### src/rtl/branch_resolve_unit.sv
// Branch resolution: turns comparator flags into taken/not-taken, flags mispredicts, trains the predictor.
// Latency: BrUn/stall_ex combinational; redirect, update-queue push and counters visible one cycle after resolve.
// Backpressure: a full update queue stalls conditional branches in EX via stall_ex; upd_valid/upd_ready drains it.
//
// Ports:
//   clk, rst                     clock and async active-high reset
//   ex_*                         instruction in EX plus its fetch-time prediction
//   BrEq, BrLT / BrUn            comparator flags in, unsigned select out
//   stall_ex                     hold EX while the update queue is full
//   redirect_valid, redirect_pc  one-cycle registered flush with the corrected next PC
//   upd_*                        predictor training queue head (valid/ready)
//   br_cnt, mis_cnt              saturating performance counters

// Generic FIFO with registered storage. Head is readable while popVld is high.
module fifo #(
  parameter int WIDTH = 8,
  parameter int DEPTH = 4
) (
  input  logic             clk,
  input  logic             rst,
  input  logic             pushVld,
  input  logic [WIDTH-1:0] pushDat,
  output logic             full,
  output logic             popVld,
  input  logic             popRdy,
  output logic [WIDTH-1:0] popDat
);
  localparam int AW = $clog2(DEPTH);

  logic [WIDTH-1:0] mem [DEPTH];
  logic [AW-1:0]    wrPtr;
  logic [AW-1:0]    rdPtr;
  logic [AW:0]      count;
  logic             doPush;
  logic             doPop;

  assign full   = (count == (AW+1)'(DEPTH));
  assign popVld = (count != '0);
  assign popDat = mem[rdPtr];
  assign doPush = pushVld & ~full;
  assign doPop  = popVld & popRdy;

  // Storage is cleared on reset so the head reads as zero out of reset.
  always_ff @(posedge clk or posedge rst) begin
    if (rst) begin
      wrPtr <= '0;
      rdPtr <= '0;
      count <= '0;
      for (int i = 0; i < DEPTH; i++) mem[i] <= '0;
    end else begin
      if (doPush) begin
        mem[wrPtr] <= pushDat;
        wrPtr      <= wrPtr + AW'(1);
      end
      if (doPop) rdPtr <= rdPtr + AW'(1);
      if (doPush && !doPop)      count <= count + (AW+1)'(1);
      else if (!doPush && doPop) count <= count - (AW+1)'(1);
    end
  end
endmodule

module branch_resolve_unit #(
  parameter int XLEN     = 32,
  parameter int UQ_DEPTH = 4,
  parameter int CNT_W    = 32
) (
  input  logic            clk,
  input  logic            rst,
  input  logic            ex_valid,
  input  logic            ex_is_br,
  input  logic            ex_is_jmp,
  input  logic [2:0]      ex_funct3,
  input  logic [XLEN-1:0] ex_pc,
  input  logic [XLEN-1:0] ex_target,
  input  logic            ex_pred_taken,
  input  logic [XLEN-1:0] ex_pred_target,
  input  logic            BrEq,
  input  logic            BrLT,
  output logic            BrUn,
  output logic            stall_ex,
  output logic            redirect_valid,
  output logic [XLEN-1:0] redirect_pc,
  output logic            upd_valid,
  input  logic            upd_ready,
  output logic [XLEN-1:0] upd_pc,
  output logic            upd_taken,
  output logic            upd_mispred,
  output logic [CNT_W-1:0] br_cnt,
  output logic [CNT_W-1:0] mis_cnt
);
  localparam logic [0:0] RUN    = 1'b0;
  localparam logic [0:0] SQUASH = 1'b1;

  logic [0:0]      state;
  logic            queueFull;
  logic            legalF3;
  logic            isCondBr;
  logic            brTaken;
  logic            taken;
  logic            mispred;
  logic            resolve;
  logic            resolveLegal;
  logic            doRedirect;
  logic            doPush;
  logic [XLEN-1:0] nextPc;

  // funct3[1] distinguishes BLTU/BGEU from BLT/BGE.
  assign BrUn = ex_funct3[1];

  // Conservative: a pop in this same cycle does not release the stall.
  assign stall_ex = ex_valid & ex_is_br & queueFull & ~redirect_valid;

  // funct3 010/011 are not branch encodings. A jump flag overrides the branch flag.
  assign legalF3  = (ex_funct3[2:1] != 2'b01);
  assign isCondBr = ex_is_br & ~ex_is_jmp & legalF3;

  always_comb begin
    brTaken = 1'b0;
    case (ex_funct3)
      3'b000:         brTaken = BrEq;
      3'b001:         brTaken = ~BrEq;
      3'b100, 3'b110: brTaken = BrLT;
      3'b101, 3'b111: brTaken = ~BrLT;
      default:        brTaken = 1'b0;
    endcase
  end

  assign taken   = ex_is_jmp | (isCondBr & brTaken);
  assign nextPc  = taken ? ex_target : ex_pc + XLEN'(4);
  assign mispred = (ex_pred_taken != taken) | (taken & (ex_pred_target != ex_target));

  // While the redirect pulse is out, whatever sits in EX is wrong-path.
  assign resolve      = ex_valid & (ex_is_br | ex_is_jmp) & ~stall_ex & ~redirect_valid;
  assign resolveLegal = resolve & (ex_is_jmp | isCondBr);
  assign doRedirect   = resolveLegal & mispred;
  assign doPush       = resolve & isCondBr;

  assign redirect_valid = (state == SQUASH);

  always_ff @(posedge clk or posedge rst) begin
    if (rst) begin
      state       <= RUN;
      redirect_pc <= '0;
    end else begin
      case (state)
        RUN: begin
          if (doRedirect) begin
            state       <= SQUASH;
            redirect_pc <= nextPc;
          end
        end
        SQUASH:  state <= RUN;
        default: state <= RUN;
      endcase
    end
  end

  always_ff @(posedge clk or posedge rst) begin
    if (rst) begin
      br_cnt  <= '0;
      mis_cnt <= '0;
    end else begin
      if (doPush && (br_cnt != '1))      br_cnt  <= br_cnt + CNT_W'(1);
      if (doRedirect && (mis_cnt != '1)) mis_cnt <= mis_cnt + CNT_W'(1);
    end
  end

  fifo #(
    .WIDTH (XLEN + 2),
    .DEPTH (UQ_DEPTH)
  ) updQueue (
    .clk     (clk),
    .rst     (rst),
    .pushVld (doPush),
    .pushDat ({ex_pc, taken, mispred}),
    .full    (queueFull),
    .popVld  (upd_valid),
    .popRdy  (upd_ready),
    .popDat  ({upd_pc, upd_taken, upd_mispred})
  );
endmodule

### config.mk
export PLATFORM = asap7
export DESIGN_NAME = branch_resolve_unit
export DESIGN_NICKNAME = d
export VERILOG_FILES = /design/src/rtl/branch_resolve_unit.sv
export SDC_FILE = /design/constraint.sdc
export NUM_CORES = 1
export LEC_CHECK = 0
export BUFFER_PORTS_ARGS = -buffer_cell BUFx4_ASAP7_75t_R
export CAP_MARGIN = 20
export CORE_ASPECT_RATIO = 0.9
export CORE_UTILIZATION = 51
export CORNER = TC
export CTS_CLUSTER_SIZE = 10
export DETAILED_ROUTE_END_ITERATION = 12
export HOLD_SLACK_MARGIN = 2.0
export PLACE_DENSITY = 0.73
export SLEW_MARGIN = 10
export SYNTH_ARGS = -nofsm -noshare
export SYNTH_HDL_FRONTEND = slang
export SYNTH_HIERARCHICAL = 1
export SYNTH_MINIMUM_KEEP_SIZE = 0
export SYNTH_SLANG_ARGS = --single-unit
export TNS_END_PERCENT = 10
### constraint.sdc
# times in ps, capacitances in fF
create_clock -name clk -period 590 [get_ports clk]
set_input_delay 29.5 -clock clk [delete_from_list [all_inputs] [get_ports clk]]
set_output_delay 29.5 -clock clk [all_outputs]
set_load 2 [all_outputs]
### asap7_excerpts/config.mk
# Some lines of asap7/config.mk
# A value set with ?= is a default, which the design's own settings replace.
export DONT_USE_CELLS          = *x1p*_ASAP7* *xp*_ASAP7*
export DONT_USE_CELLS          += SDF* ICG*
export MIN_ROUTING_LAYER       ?= M2
export MIN_CLK_ROUTING_LAYER   ?= M4
export MAX_ROUTING_LAYER       ?= M7
### asap7_excerpts/tech.lef
# Some lines of asap7/lef/asap7_tech_1x_201209.lef
LAYER M1
  TYPE ROUTING ;
  DIRECTION VERTICAL ;
  PITCH 0.036 ;
  WIDTH 0.018 ;
END M1
LAYER M2
  TYPE ROUTING ;
  DIRECTION HORIZONTAL ;
  WIDTH 0.018 ;
  PITCH 0.045 0.036 ;
END M2
LAYER M3
  TYPE ROUTING ;
  DIRECTION VERTICAL ;
  PITCH 0.036 ;
  WIDTH 0.018 ;
END M3
LAYER M4
  TYPE ROUTING ;
  DIRECTION HORIZONTAL ;
  PITCH 0.048 ;
  WIDTH 0.024 ;
END M4
LAYER M5
  TYPE ROUTING ;
  DIRECTION VERTICAL ;
  PITCH 0.048 ;
  WIDTH 0.024 ;
END M5
LAYER M6
  TYPE ROUTING ;
  DIRECTION HORIZONTAL ;
  PITCH 0.064 ;
  WIDTH 0.032 ;
END M6
LAYER M7
  TYPE ROUTING ;
  DIRECTION VERTICAL ;
  PITCH 0.064 ;
  WIDTH 0.032 ;
  TYPE ROUTING ;
  DIRECTION VERTICAL ;
END M7
# Some lines of asap7/lef/asap7sc7p5t_28_R_1x_220121a.lef
SITE asap7sc7p5t
  CLASS CORE ;
  SIZE 0.054 BY 0.270 ;
END asap7sc7p5t
### asap7_excerpts/setRC.tcl
# Some lines of asap7/setRC.tcl
# kohm/um and fF/um, for estimates until the routed wires are extracted.
set_layer_rc -layer M2 -resistance 4.62311E-02 -capacitance 1.84542E-01
set_layer_rc -layer M3 -resistance 3.63251E-02 -capacitance 1.53955E-01
set_layer_rc -layer M4 -resistance 2.03083E-02 -capacitance 1.89434E-01
set_layer_rc -layer M5 -resistance 1.93005E-02 -capacitance 1.71593E-01
set_layer_rc -layer M6 -resistance 1.18619E-02 -capacitance 1.76146E-01
set_layer_rc -layer M7 -resistance 1.25311E-02 -capacitance 1.47030E-01
set_wire_rc -signal -resistance 3.23151E-02 -capacitance 1.73323E-01
set_wire_rc -clock -resistance 5.13971E-02 -capacitance 1.44549E-01
### asap7_excerpts/cells.lib
/* Excerpt of the cell library that the flow read, with its values unchanged. Cells: for some kinds
   of gate, the type with the most total area after synthesis of the first run. Some cells of the
   worst setup path after synthesis of the first run are included. Some of that path's arcs have
   their delay table, in full. Of an arc's conditions, only those that set its delay on the path are
   kept. Further tables are examples, with their first few index points only. All files have the
   units and conditions of the first. Other cells, attributes and tables are omitted. */
/* asap7/lib/NLDM/asap7sc7p5t_OA_RVT_TT_nldm_211120.lib.gz */
library (asap7sc7p5t_OA_RVT_TT_nldm_211120) {
  delay_model : table_lookup;
  capacitive_load_unit (1,ff);
  leakage_power_unit : "1pW";
  time_unit : "1ps";
  voltage_unit : "1V";
  nom_temperature : 25;
  nom_voltage : 0.7;
  operating_conditions (PVT_0P7V_25C) {
    process : 1;
    temperature : 25;
    voltage : 0.7;
  }
  lu_table_template (delay_template_7x7_x1) {
    variable_1 : input_net_transition;
    variable_2 : total_output_net_capacitance;
  }
  cell (OA21x2_ASAP7_75t_R) {
    area : 0.10206;
    leakage_power () {
      value : 177.822;
    }
    pin (Y) {
      direction : output;
      function : "(A1 * B) + (A2 * B)";
      max_capacitance : 92.16;
    }
    pin (A1) {
      direction : input;
      capacitance : 0.554684;
      rise_capacitance : 0.547145;
      fall_capacitance : 0.554684;
    }
    pin (A2) {
      direction : input;
      capacitance : 0.584891;
      rise_capacitance : 0.583924;
      fall_capacitance : 0.584891;
    }
    pin (B) {
      direction : input;
      capacitance : 0.572654;
      rise_capacitance : 0.572654;
      fall_capacitance : 0.565111;
    }
  }
  cell (OA22x2_ASAP7_75t_R) {
    area : 0.1458;
    pin (Y) {
      direction : output;
      function : "(A1 * B1) + (A1 * B2) + (A2 * B1) + (A2 * B2)";
      max_capacitance : 92.16;
      timing () {
        related_pin : "B1";
        timing_sense : positive_unate;
        timing_type : combinational;
        when : "(A1 * !A2 * !B2)";
        cell_rise (delay_template_7x7_x1) {
          index_1 ("5, 10, 20, 40, 80, 160, 320");
          index_2 ("1.44, 2.88, 5.76, 11.52, 23.04, 46.08, 92.16");
          values ( \
            "22.3746, 26.0762, 32.4719, 44.2607, 67.2001, 112.784, 203.782", \
            "23.6487, 27.34, 33.7613, 45.5418, 68.4733, 114.063, 205.055", \
            "26.0565, 29.7391, 36.119, 47.9088, 70.8584, 116.442, 207.442", \
            "30.3581, 34.0882, 40.4956, 52.3146, 75.2631, 120.856, 211.854", \
            "36.8375, 40.6608, 47.1681, 59.0766, 82.0774, 127.671, 218.676", \
            "45.7636, 49.794, 56.5006, 68.4431, 91.48, 137.237, 228.253", \
            "57.5227, 61.9523, 68.9921, 81.1542, 104.262, 149.854, 240.852" \
          );
        }
      }
    }
    pin (A1) {
      direction : input;
      capacitance : 0.547235;
      rise_capacitance : 0.540577;
      fall_capacitance : 0.547235;
    }
    pin (A2) {
      direction : input;
      capacitance : 0.585863;
      rise_capacitance : 0.585863;
      fall_capacitance : 0.585277;
    }
    pin (B1) {
      direction : input;
      capacitance : 0.500152;
      rise_capacitance : 0.500072;
      fall_capacitance : 0.500152;
    }
    pin (B2) {
      direction : input;
      capacitance : 0.554659;
      rise_capacitance : 0.554659;
      fall_capacitance : 0.547861;
    }
  }
}
/* asap7/lib/NLDM/asap7sc7p5t_SEQ_RVT_TT_nldm_220123.lib */
library (asap7sc7p5t_SEQ_RVT_TT_nldm_220123) {
  power_lut_template (passive_power_template_7x1) {
    variable_1 : input_transition_time;
  }
  cell (DFFASRHQNx1_ASAP7_75t_R) {
    area : 0.37908;
    leakage_power () {
      value : 288.555;
    }
    pin (QN) {
      direction : output;
      function : "IQN";
      max_capacitance : 46.08;
    }
    pin (CLK) {
      direction : input;
      capacitance : 0.462899;
      rise_capacitance : 0.462899;
      fall_capacitance : 0.461096;
      internal_power () {
        when : "(!D * !RESETN * !SETN * !QN)";
        rise_power (passive_power_template_7x1) {
          index_1 ("5, 10");
          values ( \
            "0.267014, 0.264108" \
          );
        }
      }
    }
    pin (D) {
      direction : input;
      capacitance : 0.561679;
      rise_capacitance : 0.561679;
      fall_capacitance : 0.558755;
    }
    pin (RESETN) {
      direction : input;
      capacitance : 0.73979;
      rise_capacitance : 0.73979;
      fall_capacitance : 0.737324;
    }
    pin (SETN) {
      direction : input;
      capacitance : 1.07945;
      rise_capacitance : 1.07724;
      fall_capacitance : 1.07945;
    }
    ff (IQN,IQNN) {
      clear : "!SETN";
      clocked_on : "CLK";
      next_state : "!D";
      preset : "!RESETN";
    }
  }
}
/* asap7/lib/NLDM/asap7sc7p5t_SIMPLE_RVT_TT_nldm_211120.lib.gz */
library (asap7sc7p5t_SIMPLE_RVT_TT_nldm_211120) {
  lu_table_template (delay_template_7x7_x1) {
    variable_1 : input_net_transition;
    variable_2 : total_output_net_capacitance;
  }
  cell (FAx1_ASAP7_75t_R) {
    area : 0.20412;
    pin (CON) {
      direction : output;
      function : "(!A * !B) + (!A * !CI) + (!B * !CI)";
      max_capacitance : 46.08;
    }
    pin (SN) {
      direction : output;
      function : "(A * B * !CI) + (A * !B * CI) + (!A * B * CI) + (!A * !B * !CI)";
      max_capacitance : 46.08;
      timing () {
        related_pin : "CON";
        timing_sense : negative_unate;
        timing_type : combinational_rise;
        when : "(!A * !B * CI)";
        cell_rise (delay_template_7x7_x1) {
          index_1 ("5, 10, 20, 40, 80, 160, 320");
          index_2 ("0.72, 1.44, 2.88, 5.76, 11.52, 23.04, 46.08");
          values ( \
            "11.3629, 15.6546, 24.1002, 40.8407, 74.2294, 140.948, 274.355", \
            "13.0573, 17.3881, 25.8742, 42.6323, 76.0433, 142.76, 276.17", \
            "16.4957, 20.8847, 29.4125, 46.2346, 79.7015, 146.428, 279.796", \
            "21.7195, 27.3014, 36.4748, 53.2985, 86.8538, 153.598, 286.905", \
            "28.6751, 36.5068, 48.7636, 67.9296, 101.257, 168.126, 301.116", \
            "38.0815, 48.506, 65.2343, 91.3944, 130.421, 197.487, 330.008", \
            "50.9761, 65.1134, 87.426, 123.191, 176.527, 255.725, 386.726" \
          );
        }
      }
    }
    pin (A) {
      direction : input;
      capacitance : 1.82696;
      rise_capacitance : 1.82329;
      fall_capacitance : 1.82696;
    }
    pin (B) {
      direction : input;
      capacitance : 1.99671;
      rise_capacitance : 1.99586;
      fall_capacitance : 1.99671;
    }
    pin (CI) {
      direction : input;
      capacitance : 1.49446;
      rise_capacitance : 1.4923;
      fall_capacitance : 1.49446;
    }
  }
  cell (NAND2x1_ASAP7_75t_R) {
    area : 0.08748;
    leakage_power () {
      value : 91.2355;
    }
    pin (Y) {
      direction : output;
      function : "(!A) + (!B)";
      max_capacitance : 46.08;
    }
    pin (A) {
      direction : input;
      capacitance : 0.990183;
      rise_capacitance : 0.990183;
      fall_capacitance : 0.953971;
    }
    pin (B) {
      direction : input;
      capacitance : 0.990331;
      rise_capacitance : 0.988843;
      fall_capacitance : 0.990331;
    }
  }
}
# Use of the excerpt's cells after synthesis of the first run
[synth_cell_usage]
columns = ["cell_type", "n", "area_um2"]
rows = [
  ["DFFASRHQNx1", 240, 90.979],
  ["OA21x2", 181, 18.473],
  ["NAND2x1", 163, 14.259],
  ["FAx1", 1, 0.204],
  ["OA22x2", 1, 0.146],
  ["types not in the excerpt (33)", 826, 74.810],
  ["all cells", 1412, 198.871],
]

# Cell delays on the worst setup path before layout of the first run
# OpenSTA, ideal clock, no wires.
[synth_launch]
path_kind = "register -> register"
launch_clk_at_ps = 0.0
[synth_arcs]
columns = ["cell_type", "pins", "edge_in_out", "input_slew_ps", "load_fF", "cell_delay_ps", "out_arrival_ps"]
rows = [
  ["DFFASRHQNx1", "CLK -> QN", "rise -> fall", 0.0, 5.65, 78.4, 78.4],
  ["AND2x2", "A -> Y", "fall -> fall", 55.7, 3.48, 40.4, 118.8],
  ["AND2x2", "B -> Y", "fall -> fall", 17.9, 1.55, 23.8, 142.6],
  ["NAND2x1", "B -> Y", "fall -> rise", 10.4, 0.55, 9.6, 152.2],
  ["AND3x1", "C -> Y", "rise -> rise", 11.1, 1.12, 26.6, 178.8],
  ["AND3x1", "C -> Y", "rise -> rise", 16.6, 0.53, 24.5, 203.2],
  ["BUFx2", "A -> Y", "rise -> rise", 11.3, 4.13, 25.3, 228.5],
  ["BUFx6f", "A -> Y", "rise -> rise", 22.0, 6.26, 23.0, 251.5],
  ["OA21x2", "B -> Y", "rise -> rise", 13.7, 1.99, 25.2, 276.7],
  ["AND2x2", "A -> Y", "rise -> rise", 14.9, 1.49, 22.1, 298.9],
  ["FAx1", "CI -> CON", "rise -> fall", 12.4, 2.19, 25.2, 324.1],
  ["FAx1", "CON -> SN", "fall -> rise", 49.2, 0.95, 25.2, 349.3],
  ["OA211x2", "C -> Y", "rise -> rise", 48.0, 0.57, 31.9, 381.2],
  ["OA21x2", "B -> Y", "rise -> rise", 11.8, 0.50, 21.0, 402.2],
  ["OA22x2", "B1 -> Y", "rise -> rise", 8.5, 0.56, 21.0, 423.2],
]
[synth_capture]
arrival_ps = 423.2
required_time_ps = 571.1
path_slack_ps = 147.9

==> results of run 1 <==
==> layer usage <==
layer,vias up,share of wire,global-route usage
M3,1199,0.46,0.237
M2,8415,0.36,0.292
M1,5644,-,-
M6,0,0,0
M4,167,0.15,0.0587
M5,0,0.031,0.0215
M7,-,0,0
==> per-stage QoR <==
stage                     power, W  cell area, um^2  hold slack [ps]  setup WS, ps   util
after global routing       0.00252              253             3.54          50.8  0.654
final                      0.00244              253             9.71          68.6  0.654
after floorplan            0.00171              209             40.2           148      -
after global placement     0.00200              233             56.7          92.2  0.602
after detailed placement   0.00201              233             56.7          81.7  0.602
after CTS                  0.00244              252             2.16          72.7  0.651
==> kinds of logic after synthesis <==
family | after synthesis | share of synthesized area
AO/OA/AOI/OAI | 421 | 0.216
XOR/XNOR | 105 | 0.0848
adder cells (fa/ha/maj) | 1 | 0.00103
buffers and inverters | 309 | 0.0863
flip-flops | 240 | 0.457
other | 2 | 0.000440
AND/OR/NAND/NOR | 334 | 0.154
==> registers in the layout (all words and copies together), names as in the netlist <==
name and flops:
redirect_pc 32, updQueue/mem 136, mis_cnt 32, br_cnt 32, updQueue/wrPtr 2, updQueue/rdPtr 2, redirect_valid 1, updQueue/count 3
==> area by class of cell <==
class	count	area, um^2
fill	2064	134
sequential	240	91.0
multi-input combinational	861	90.6
timing repair buffer	436	39.2
tie	240	10.5
inverter	231	10.2
clock buffer	50	7.00
tap	138	4.02
clock inverter	1	0.117
==> final timing paths <==
check                                               from                      endpoint  slack [ps]
setup / recovery           updQueue/count[0]$_DFFE_PP0P_  updQueue/mem[25]$_DFFE_PP0P_          69
hold / removal                              ex_target[7]    redirect_pc[7]$_DFFE_PP0P_          10
setup reg to reg           updQueue/count[0]$_DFFE_PP0P_  updQueue/mem[25]$_DFFE_PP0P_          69
hold reg to reg               redirect_pc[7]$_DFFE_PP0P_    redirect_pc[7]$_DFFE_PP0P_          56
max in group asynchronous                            rst   redirect_pc[30]$_DFFE_PP0P_         379
min in group asynchronous                            rst  updQueue/mem[99]$_DFFE_PP0P_          23
==> critical path: stages, from the launching register on <==
cell and delay, ps:
DFFASRHQNx1 86, AND2x2 42, AND2x2 26, NAND2x1 11
AND3x1 28, AND3x1 71, INVx1 33, AO211x2 57
BUFx3 68, NAND2x1 26, OA21x2 25, BUFx2 18
==> power breakdown <==
part	switching [W]	internal (W)	total, W
combinational	0.000509	0.000683	0.00119
clock	0.000171	0.000217	0.000388
sequential	0.000143	0.000713	0.000856
total	0.000824	0.00161	0.00244
==> cells in the final DEF (no fill, tap or decap), drive strengths merged, types with 11 or more instances in the layout <==
cell and count:
AND2 23, AND3 25, AO21 139, BUF 486
DFFASRHQN 240, INV 232, NAND2 167, NOR2 11
OA21 181, OA211 65, OAI21 12, OR2 20
OR3 31, OR4 31, OR5 12, TIEHI 240
XNOR2 73, XOR2 32
==> timing repair <==
item | CTS | global route
hold buffers | 165 | 14
gates resized for setup | 0 | 0
setup buffers | 0 | 0
endpoints found under the hold margin | 275 | 42
==> flow_summary.ini, run 1 <==
[sta]
tightest_slew_ps = 246
period_needed_ps = 521
setup_violations = 0
fin_crit_sh = 0.884
maxSlewViolCount = 0
slew_headroom = 0.230
setup_tns_ps = 0
finalClockSkew_ps = 7.02
max_freq_ghz = 1.92
hold_violations = 0
rsz0062_at_grt = no

[yosys]
synth_top_area_share = 0.457
syn-cell-area_um2 = 199
ys_seq_area_frac = 0.457
ys_top_cells_by_area = DFFASRHQNx1 (46%), OA21x2 (9.3%), NAND2x1 (7.2%)
ys_ff_latch = 240
synthTopCellsByCount = DFFASRHQNx1 (240), INVx1 (229), OA21x2 (181)
yosysMostFrequentCell = DFFASRHQNx1
ys_warn_count = 33
synth.distinct_cells = 38
synth_cells = 1412
synth_ff_type = DFFASRHQNx1
avgSynthCellArea_um2 = 0.141
synth-async-reset-ratio = 1.00
yosysTopAreaCell = DFFASRHQNx1

[place]
gp_congestion = 0.576
dp.cells = 1967
port_buffers = 241
dp_hpwl_um = 3340

[finish]
layout-drive-gt1-share = 0.433
antenna_cells = 0
final_nets = 2149
finalNonFillerCells = 2197
area_growth_pct = 27.1

[clocking]
cts_buffers = 30
clkTransAtPathRegs_ps = 16
cts.sinks = 240
cts-root-buf = BUFx4
htreeDepth = 1
cts_tree = done
clk_latency_ps = 103
cts_buffer_depth = 3

[pwr]
peakVddDrop_mv = 4.08
power_leakage_nw = 191
power_density_nw_per_um2 = 9640

[die]
die_x_um = 22.8
chipHeight_um = 20.7
start_util = 0.515
die_area_um2 = 473
rows = 69
core-area_um2 = 386
num_io_pins = 242

[critical_path]
critPathLaunchType = flip-flop
critPathKind = reg -> reg
rr_worst_depth = 11
cp.arrival_ps = 604
crit_required_ps = 673
end_kind = flip-flop
path_max_fanout = 35

[route]
route.layer.m2.wl_um = 1780
firstDrtPassIters = 4
vias_per_cell = 7.02
wl_m3_um = 2300
wl_um = 4970
wire_per_inst_um = 2.26
ant_nets = 0
drt_iter0_drc = 371
wl_m4_um = 744
vias = 15400
drc_errors = 0

[global_routing]
grt_pass1_vias = 14000
grt_max_degree = 94
grt-ovfl-total = 0
track_usage = 0.124
grt_pass1_wl_um = 7590

[worst_hold_path]
hold-path-cell-count = 6
hold_class = in -> reg

[job]
drv_cap = 0

[outcome]
status = finished clean
No activity file was read; power rests on OpenSTA's default activity.
==> run 2: changes to the inputs <==
- SYNTH_HIERARCHICAL: 1 -> unset
- SYNTH_MINIMUM_KEEP_SIZE: 0 -> unset
==> flow_summary.ini, run 2 <==
[clocking]
cts_resized = 0
cts.sinks = 240
clk_latency_ps = 102
cts-root-buf = BUFx4
cts_buffer_depth = 3
cts_buffers = 30
clkTransAtPathRegs_ps = 15
postCtsSetupBuffers = 0
htreeDepth = 1
hold_buffers = 176
cts_tree = done

[sta]
finalClockSkew_ps = 6.68
tightest_slew_ps = 305
setup_slack_ps = 85.9
setup_violations = 0
setup_tns_ps = 0
maxSlewViolCount = 0
max_freq_ghz = 1.98
fin_crit_sh = 0.854
slew_headroom = 0.0457
hold_slack_ps = 9.99
rsz0062_at_grt = no
hold_violations = 0
period_needed_ps = 504

[global_routing]
grt-ovfl-total = 0
grt_pass1_wl_um = 7230
grt_pass1_vias = 13600
grt_max_degree = 108
track_usage = 0.119

[place]
port_buffers = 241
place_area_um2 = 230
gp_congestion = 0.590
dp_slack_ps = 181
dp_hpwl_um = 3220

[pwr]
sw_frac_of_total = 0.328
power_density_nw_per_um2 = 8430
seqPwrFrac = 0.366
power_leakage_nw = 194
peakVddDrop_mv = 3.90
p_sw_w = 0.000695
p_int_w = 0.00142
clock_power_share = 0.184
power_frac_comb = 0.450

[route]
route.layer.m2.wl_um = 1600
drt_iter0_drc = 356
wire_per_inst_um = 2.18
ant_nets = 0
drc_errors = 0
wl_um = 4710
vias_per_cell = 6.96
wl_m3_um = 2310
firstDrtPassIters = 4
wl_m4_um = 567
vias = 15000

[yosys]
ys_ff_latch = 240
synth.distinct_cells = 38
synth-simple-area-share = 0.191
synth_cells = 1375
syn-cell-area_um2 = 196
synthTopCellsByCount = DFFASRHQNx1 (240), NAND2x1 (189), INVx1 (186)
synth_compound_area_frac = 0.181
yosysTopAreaCell = DFFASRHQNx1
ys_seq_area_frac = 0.464
synth_ff_type = DFFASRHQNx1
ys_warn_count = 1
synth_xor_area_frac = 0.0877
avgSynthCellArea_um2 = 0.143
synthAdderAreaFrac = 0
ys_top_cells_by_area = DFFASRHQNx1 (46%), NAND2x1 (8.4%), XNOR2x2 (8.0%)
synth-async-reset-ratio = 1.00
yosysMostFrequentCell = DFFASRHQNx1
synth_top_area_share = 0.464
synth_comb_area_leader = simple AND/OR/NAND/NOR gates

[finish]
largest_register_ffs = 136
antenna_cells = 0
final_nets = 2109
final_area_um2 = 251
largest-register = updQueue.mem
final_common_cell = BUFx4
final_cell_mix = BUFx4 (244), DFFASRHQNx1 (240), TIEHIx1 (240), BUFx2 (202), NAND2x1 (189)
area_growth_pct = 28.0
layout-drive-gt1-share = 0.418

[critical_path]
cp.arrival_ps = 475
critPathKind = reg -> out
rr_worst_depth = 8
path_max_fanout = 36
critPathLaunchType = flip-flop
crit_required_ps = 561
end_kind = output port

[die]
core-area_um2 = 379
die_area_um2 = 467
die_x_um = 22.7
rows = 68
chipHeight_um = 20.6
num_io_pins = 242
start_util = 0.518

[job]
drv_cap = 0

[worst_hold_path]
hold_class = in -> reg
hold-path-cell-count = 4

[outcome]
status = finished clean
## run 2: changes by cell type in the layout (fill, tap and decap cells not counted), sizes merged, moves of 5 or more
cell | previous run | this run
BUF | 486 | 492
OA21 | 181 | 141
AO21 | 139 | 103
OR2 | 20 | 14
AND2 | 23 | 18
AND4 | 10 | 19
NAND2 | 167 | 189
XOR2 | 32 | 6
NOR2 | 11 | 53
INV | 232 | 189
OR3 | 31 | 39
XNOR2 | 73 | 101
## run 2: final timing paths
kind | end | slack [ps] | from
max | upd_pc[6] | 86 | updQueue.rdPtr[0]$_DFFE_PP0P_
min | updQueue.mem[106]$_DFFE_PP0P_ | 10 | ex_pc[2]
max reg2reg | updQueue.mem[77]$_DFFE_PP0P_ | 156 | updQueue.count[2]$_DFFE_PP0P_
min reg2reg | redirect_pc[25]$_DFFE_PP0P_ | 59 | redirect_pc[25]$_DFFE_PP0P_
max in group asynchronous | br_cnt[18]$_DFFE_PP0P_ | 404 | rst
min in group asynchronous | redirect_pc[0]$_DFFE_PP0P_ | 22 | rst
## run 2: power groups by stage
stage	logic [W]	registers (W)	clock network, W
after global placement	0.000904	0.000782	0
after floorplan	0.000681	0.000765	0
after CTS	0.000953	0.000773	0.000395
after global routing	0.000995	0.000782	0.000412
after detailed placement	0.000909	0.000783	0
final	0.000952	0.000774	0.000390
## run 2: cells by family (layout without fill, tap and decap cells)
| kind of cell | after synthesis | after routing |
|---|---|---|
| AND/OR/NAND/NOR | 410 | 410 |
| AO/OA/AOI/OAI | 341 | 341 |
| buffers and inverters | 276 | 681 |
| flip-flops | 240 | 240 |
| XOR/XNOR | 107 | 107 |
| other | 1 | 240 |
## run 2: layer usage
layer / GRT usage / up-vias / share of wire
M7: 0 / - / 0
M6: 0.00217 / 0 / 0.0017
M5: 0.0335 / 6 / 0.048
M4: 0.0394 / 215 / 0.12
M3: 0.238 / 988 / 0.49
M2: 0.276 / 8282 / 0.34
M1: - / 5508 / -
## run 2: final cells by class
cell class	instances	area, um^2
Clock buffer	49	7.06
Clock inverter	1	0.102
Fill cell	2056	128
Inverter	188	8.34
Multi-Input combinational cell	858	90.3
Sequential cell	240	91.0
Tap cell	136	3.97
Tie cell	240	10.5
Timing Repair Buffer	443	39.9
## run 2: through the flow
| stage | utilization | cells | total power [W] |
|---|---|---|---|
| finish | 0.663 | 2155 | 0.00212 |
| global route | 0.663 | 2155 | 0.00219 |
| CTS | 0.661 | 2142 | 0.00212 |
| detailed placement | 0.608 | 1916 | 0.00169 |
| global placement | 0.608 | 1916 | 0.00169 |
| floorplan | - | 1614 | 0.00145 |
## run 2: worst max-delay path: stages, from the launching register on
cell and delay [ps]:
DFFASRHQNx1 54, BUFx3 52, INVx1 110, OA211x2 88
AO21x1 25, BUFx4 28
==> run 3: changes to the inputs <==
- CELL_PAD_IN_SITES_DETAIL_PLACEMENT: unset -> 0
- CELL_PAD_IN_SITES_GLOBAL_PLACEMENT: unset -> 2
- CORE_UTILIZATION: 51 -> 39
- PLACE_DENSITY: 0.73 -> 0.82
- SETUP_SLACK_MARGIN: unset -> 10.0
==> flow_summary.ini, run 3 (synthesis gave the netlist of run 2 again) <==
[route]
firstDrtPassIters = 4
vias = 14200
drt_iter0_drc = 215
ant_nets = 0
vias_per_cell = 6.90
wl_um = 4810
drc_errors = 0
wire_per_inst_um = 2.34

[clocking]
cts_tree = done
cts-root-buf = BUFx8
cts_resized = 0
postCtsSetupBuffers = 0
clkTransAtPathRegs_ps = 12
cts_buffer_depth = 3
hold_buffers = 94
cts.sinks = 240
cts_buffers = 27
clk_latency_ps = 94
htreeDepth = 1

[global_routing]
track_usage = 0.0962
grt_pass1_wl_um = 7240
grt_max_degree = 115
grt_pass1_vias = 13000
grt-ovfl-total = 0

[critical_path]
cp.arrival_ps = 386
cpMaxStageDelayCell = DFFASRHQNx1
crit_required_ps = 561
r2r_end = mis_cnt[8]$_DFFE_PP0P_
critPathLaunchType = flip-flop
end_kind = output port
rr_worst_depth = 7
critical_path.cell_chain = BUFx6f, NOR2x1, AO21x1, AO21x1, BUFx4
r2r_slack_ps = 182
rr_startpoint = mis_cnt[3]$_DFFE_PP0P_
path_max_fanout = 96
cpPeakStageDelay_ps = 61
critPathKind = reg -> out
critical_path.most_common_cell = AO21x1

[worst_hold_path]
hold-path-cell-count = 4
hold_end = redirect_pc[18]$_DFFE_PP0P_
hold_class = in -> reg
hp-start = ex_target[18]

[finish]
final_cell_mix = BUFx4 (241), DFFASRHQNx1 (240), TIEHIx1 (240), NAND2x1 (189), INVx1 (185)
area_growth_pct = 25.3
final_nets = 2012
largest-register = updQueue.mem
antenna_cells = 0
fillers = 2573
final_common_cell = BUFx4
largest_register_ffs = 136
layout-drive-gt1-share = 0.382

[sta]
hold_slack_ps = 5.35
setup_tns_ps = 0
max_freq_ghz = 2.40
fin_crit_sh = 0.705
finalClockSkew_ps = 8.88
period_needed_ps = 416
tightest_slew_ps = 272
setup_slack_ps = 174
setup_violations = 0
maxSlewViolCount = 0
rsz0062_at_grt = no
slew_headroom = 0.149
hold_violations = 0

[die]
rows = 78
chipHeight_um = 23.3
num_io_pins = 242
start_util = 0.395
die_area_um2 = 597
die_x_um = 25.6
core-area_um2 = 497

[pwr]
peakVddDrop_mv = 3.75
power_leakage_nw = 191
power_density_nw_per_um2 = 8840

[place]
port_buffers = 241
gp_congestion = 0.569
dp_hpwl_um = 3300
dp_slack_ps = 179

[job]
drv_cap = 0

[outcome]
status = finished clean
run 3: changes by cell type in the layout (fill, tap and decap cells not counted):
| cell | previous run | this run |
|---|---|---|
| BUFx8 | 32 | 3 |
| BUFx3 | 6 | 7 |
| BUFx16f | 0 | 24 |
| INVx5 | 1 | 0 |
| BUFx6f | 7 | 5 |
| BUFx2 | 202 | 95 |
| BUFx4 | 244 | 241 |
run 3: cell type report:
type,count,area [um^2],area share
clock buffers,27,8.22,0.0334
inverters,188,8.34,0.0339
multi-input cells,858,90.3,0.367
flip-flops and latches,240,91.0,0.370
well taps,156,4.55,0.0185
tie cells,240,10.5,0.0427
repair buffers,349,33.1,0.134
run 3: how the worst max path moves through the flow:
stage	start	endpoint	slack, ps	depth (start not counted)
finish	updQueue.rdPtr[1]$_DFFE_PP0P_	upd_pc[9]	174	5
global placement	updQueue.count[2]$_DFFE_PP0P_	br_cnt[26]$_DFFE_PP0P_	185	7
detailed placement	updQueue.count[2]$_DFFE_PP0P_	br_cnt[29]$_DFFE_PP0P_	179	7
global route	updQueue.rdPtr[1]$_DFFE_PP0P_	upd_pc[7]	167	5
CTS	updQueue.count[2]$_DFFE_PP0P_	br_cnt[25]$_DFFE_PP0P_	183	7
floorplan	mis_cnt[3]$_DFFE_PP0P_	mis_cnt[11]$_DFFE_PP0P_	212	9
run 3: worst max-delay path: cells and delay by family (launching register included):
| kind | cells | cell delay (ps) |
|---|---|---|
| buf+inv | 2 | 76 |
| flops | 1 | 61 |
| compound gates | 2 | 50 |
| simple gates | 1 | 40 |
run 3: per-layer routing:
layer,track usage,part of all wire,wire length [um]
M2,0.228,0.40,1920
M3,0.187,0.47,2250
M4,0.0392,0.097,468
M5,0.0186,0.036,174
M6,0,0,0
M7,0,0,0
run 3: stage by stage:
step           power, W  instances  cell area [um^2]   util
2_1_floorplan   0.00145       1614               207      -
3_3_place_gp    0.00169       1936               231  0.464
3_5_place_dp    0.00169       1936               231  0.464
4_1_cts         0.00219       2057               246  0.495
5_1_grt         0.00226       2058               246  0.495
6_report        0.00217       2058               246  0.495
run 3: report_power, final:
group          switching, W  internal (W)
registers          0.000111      0.000654
logic              0.000402      0.000524
clock network      0.000189      0.000294
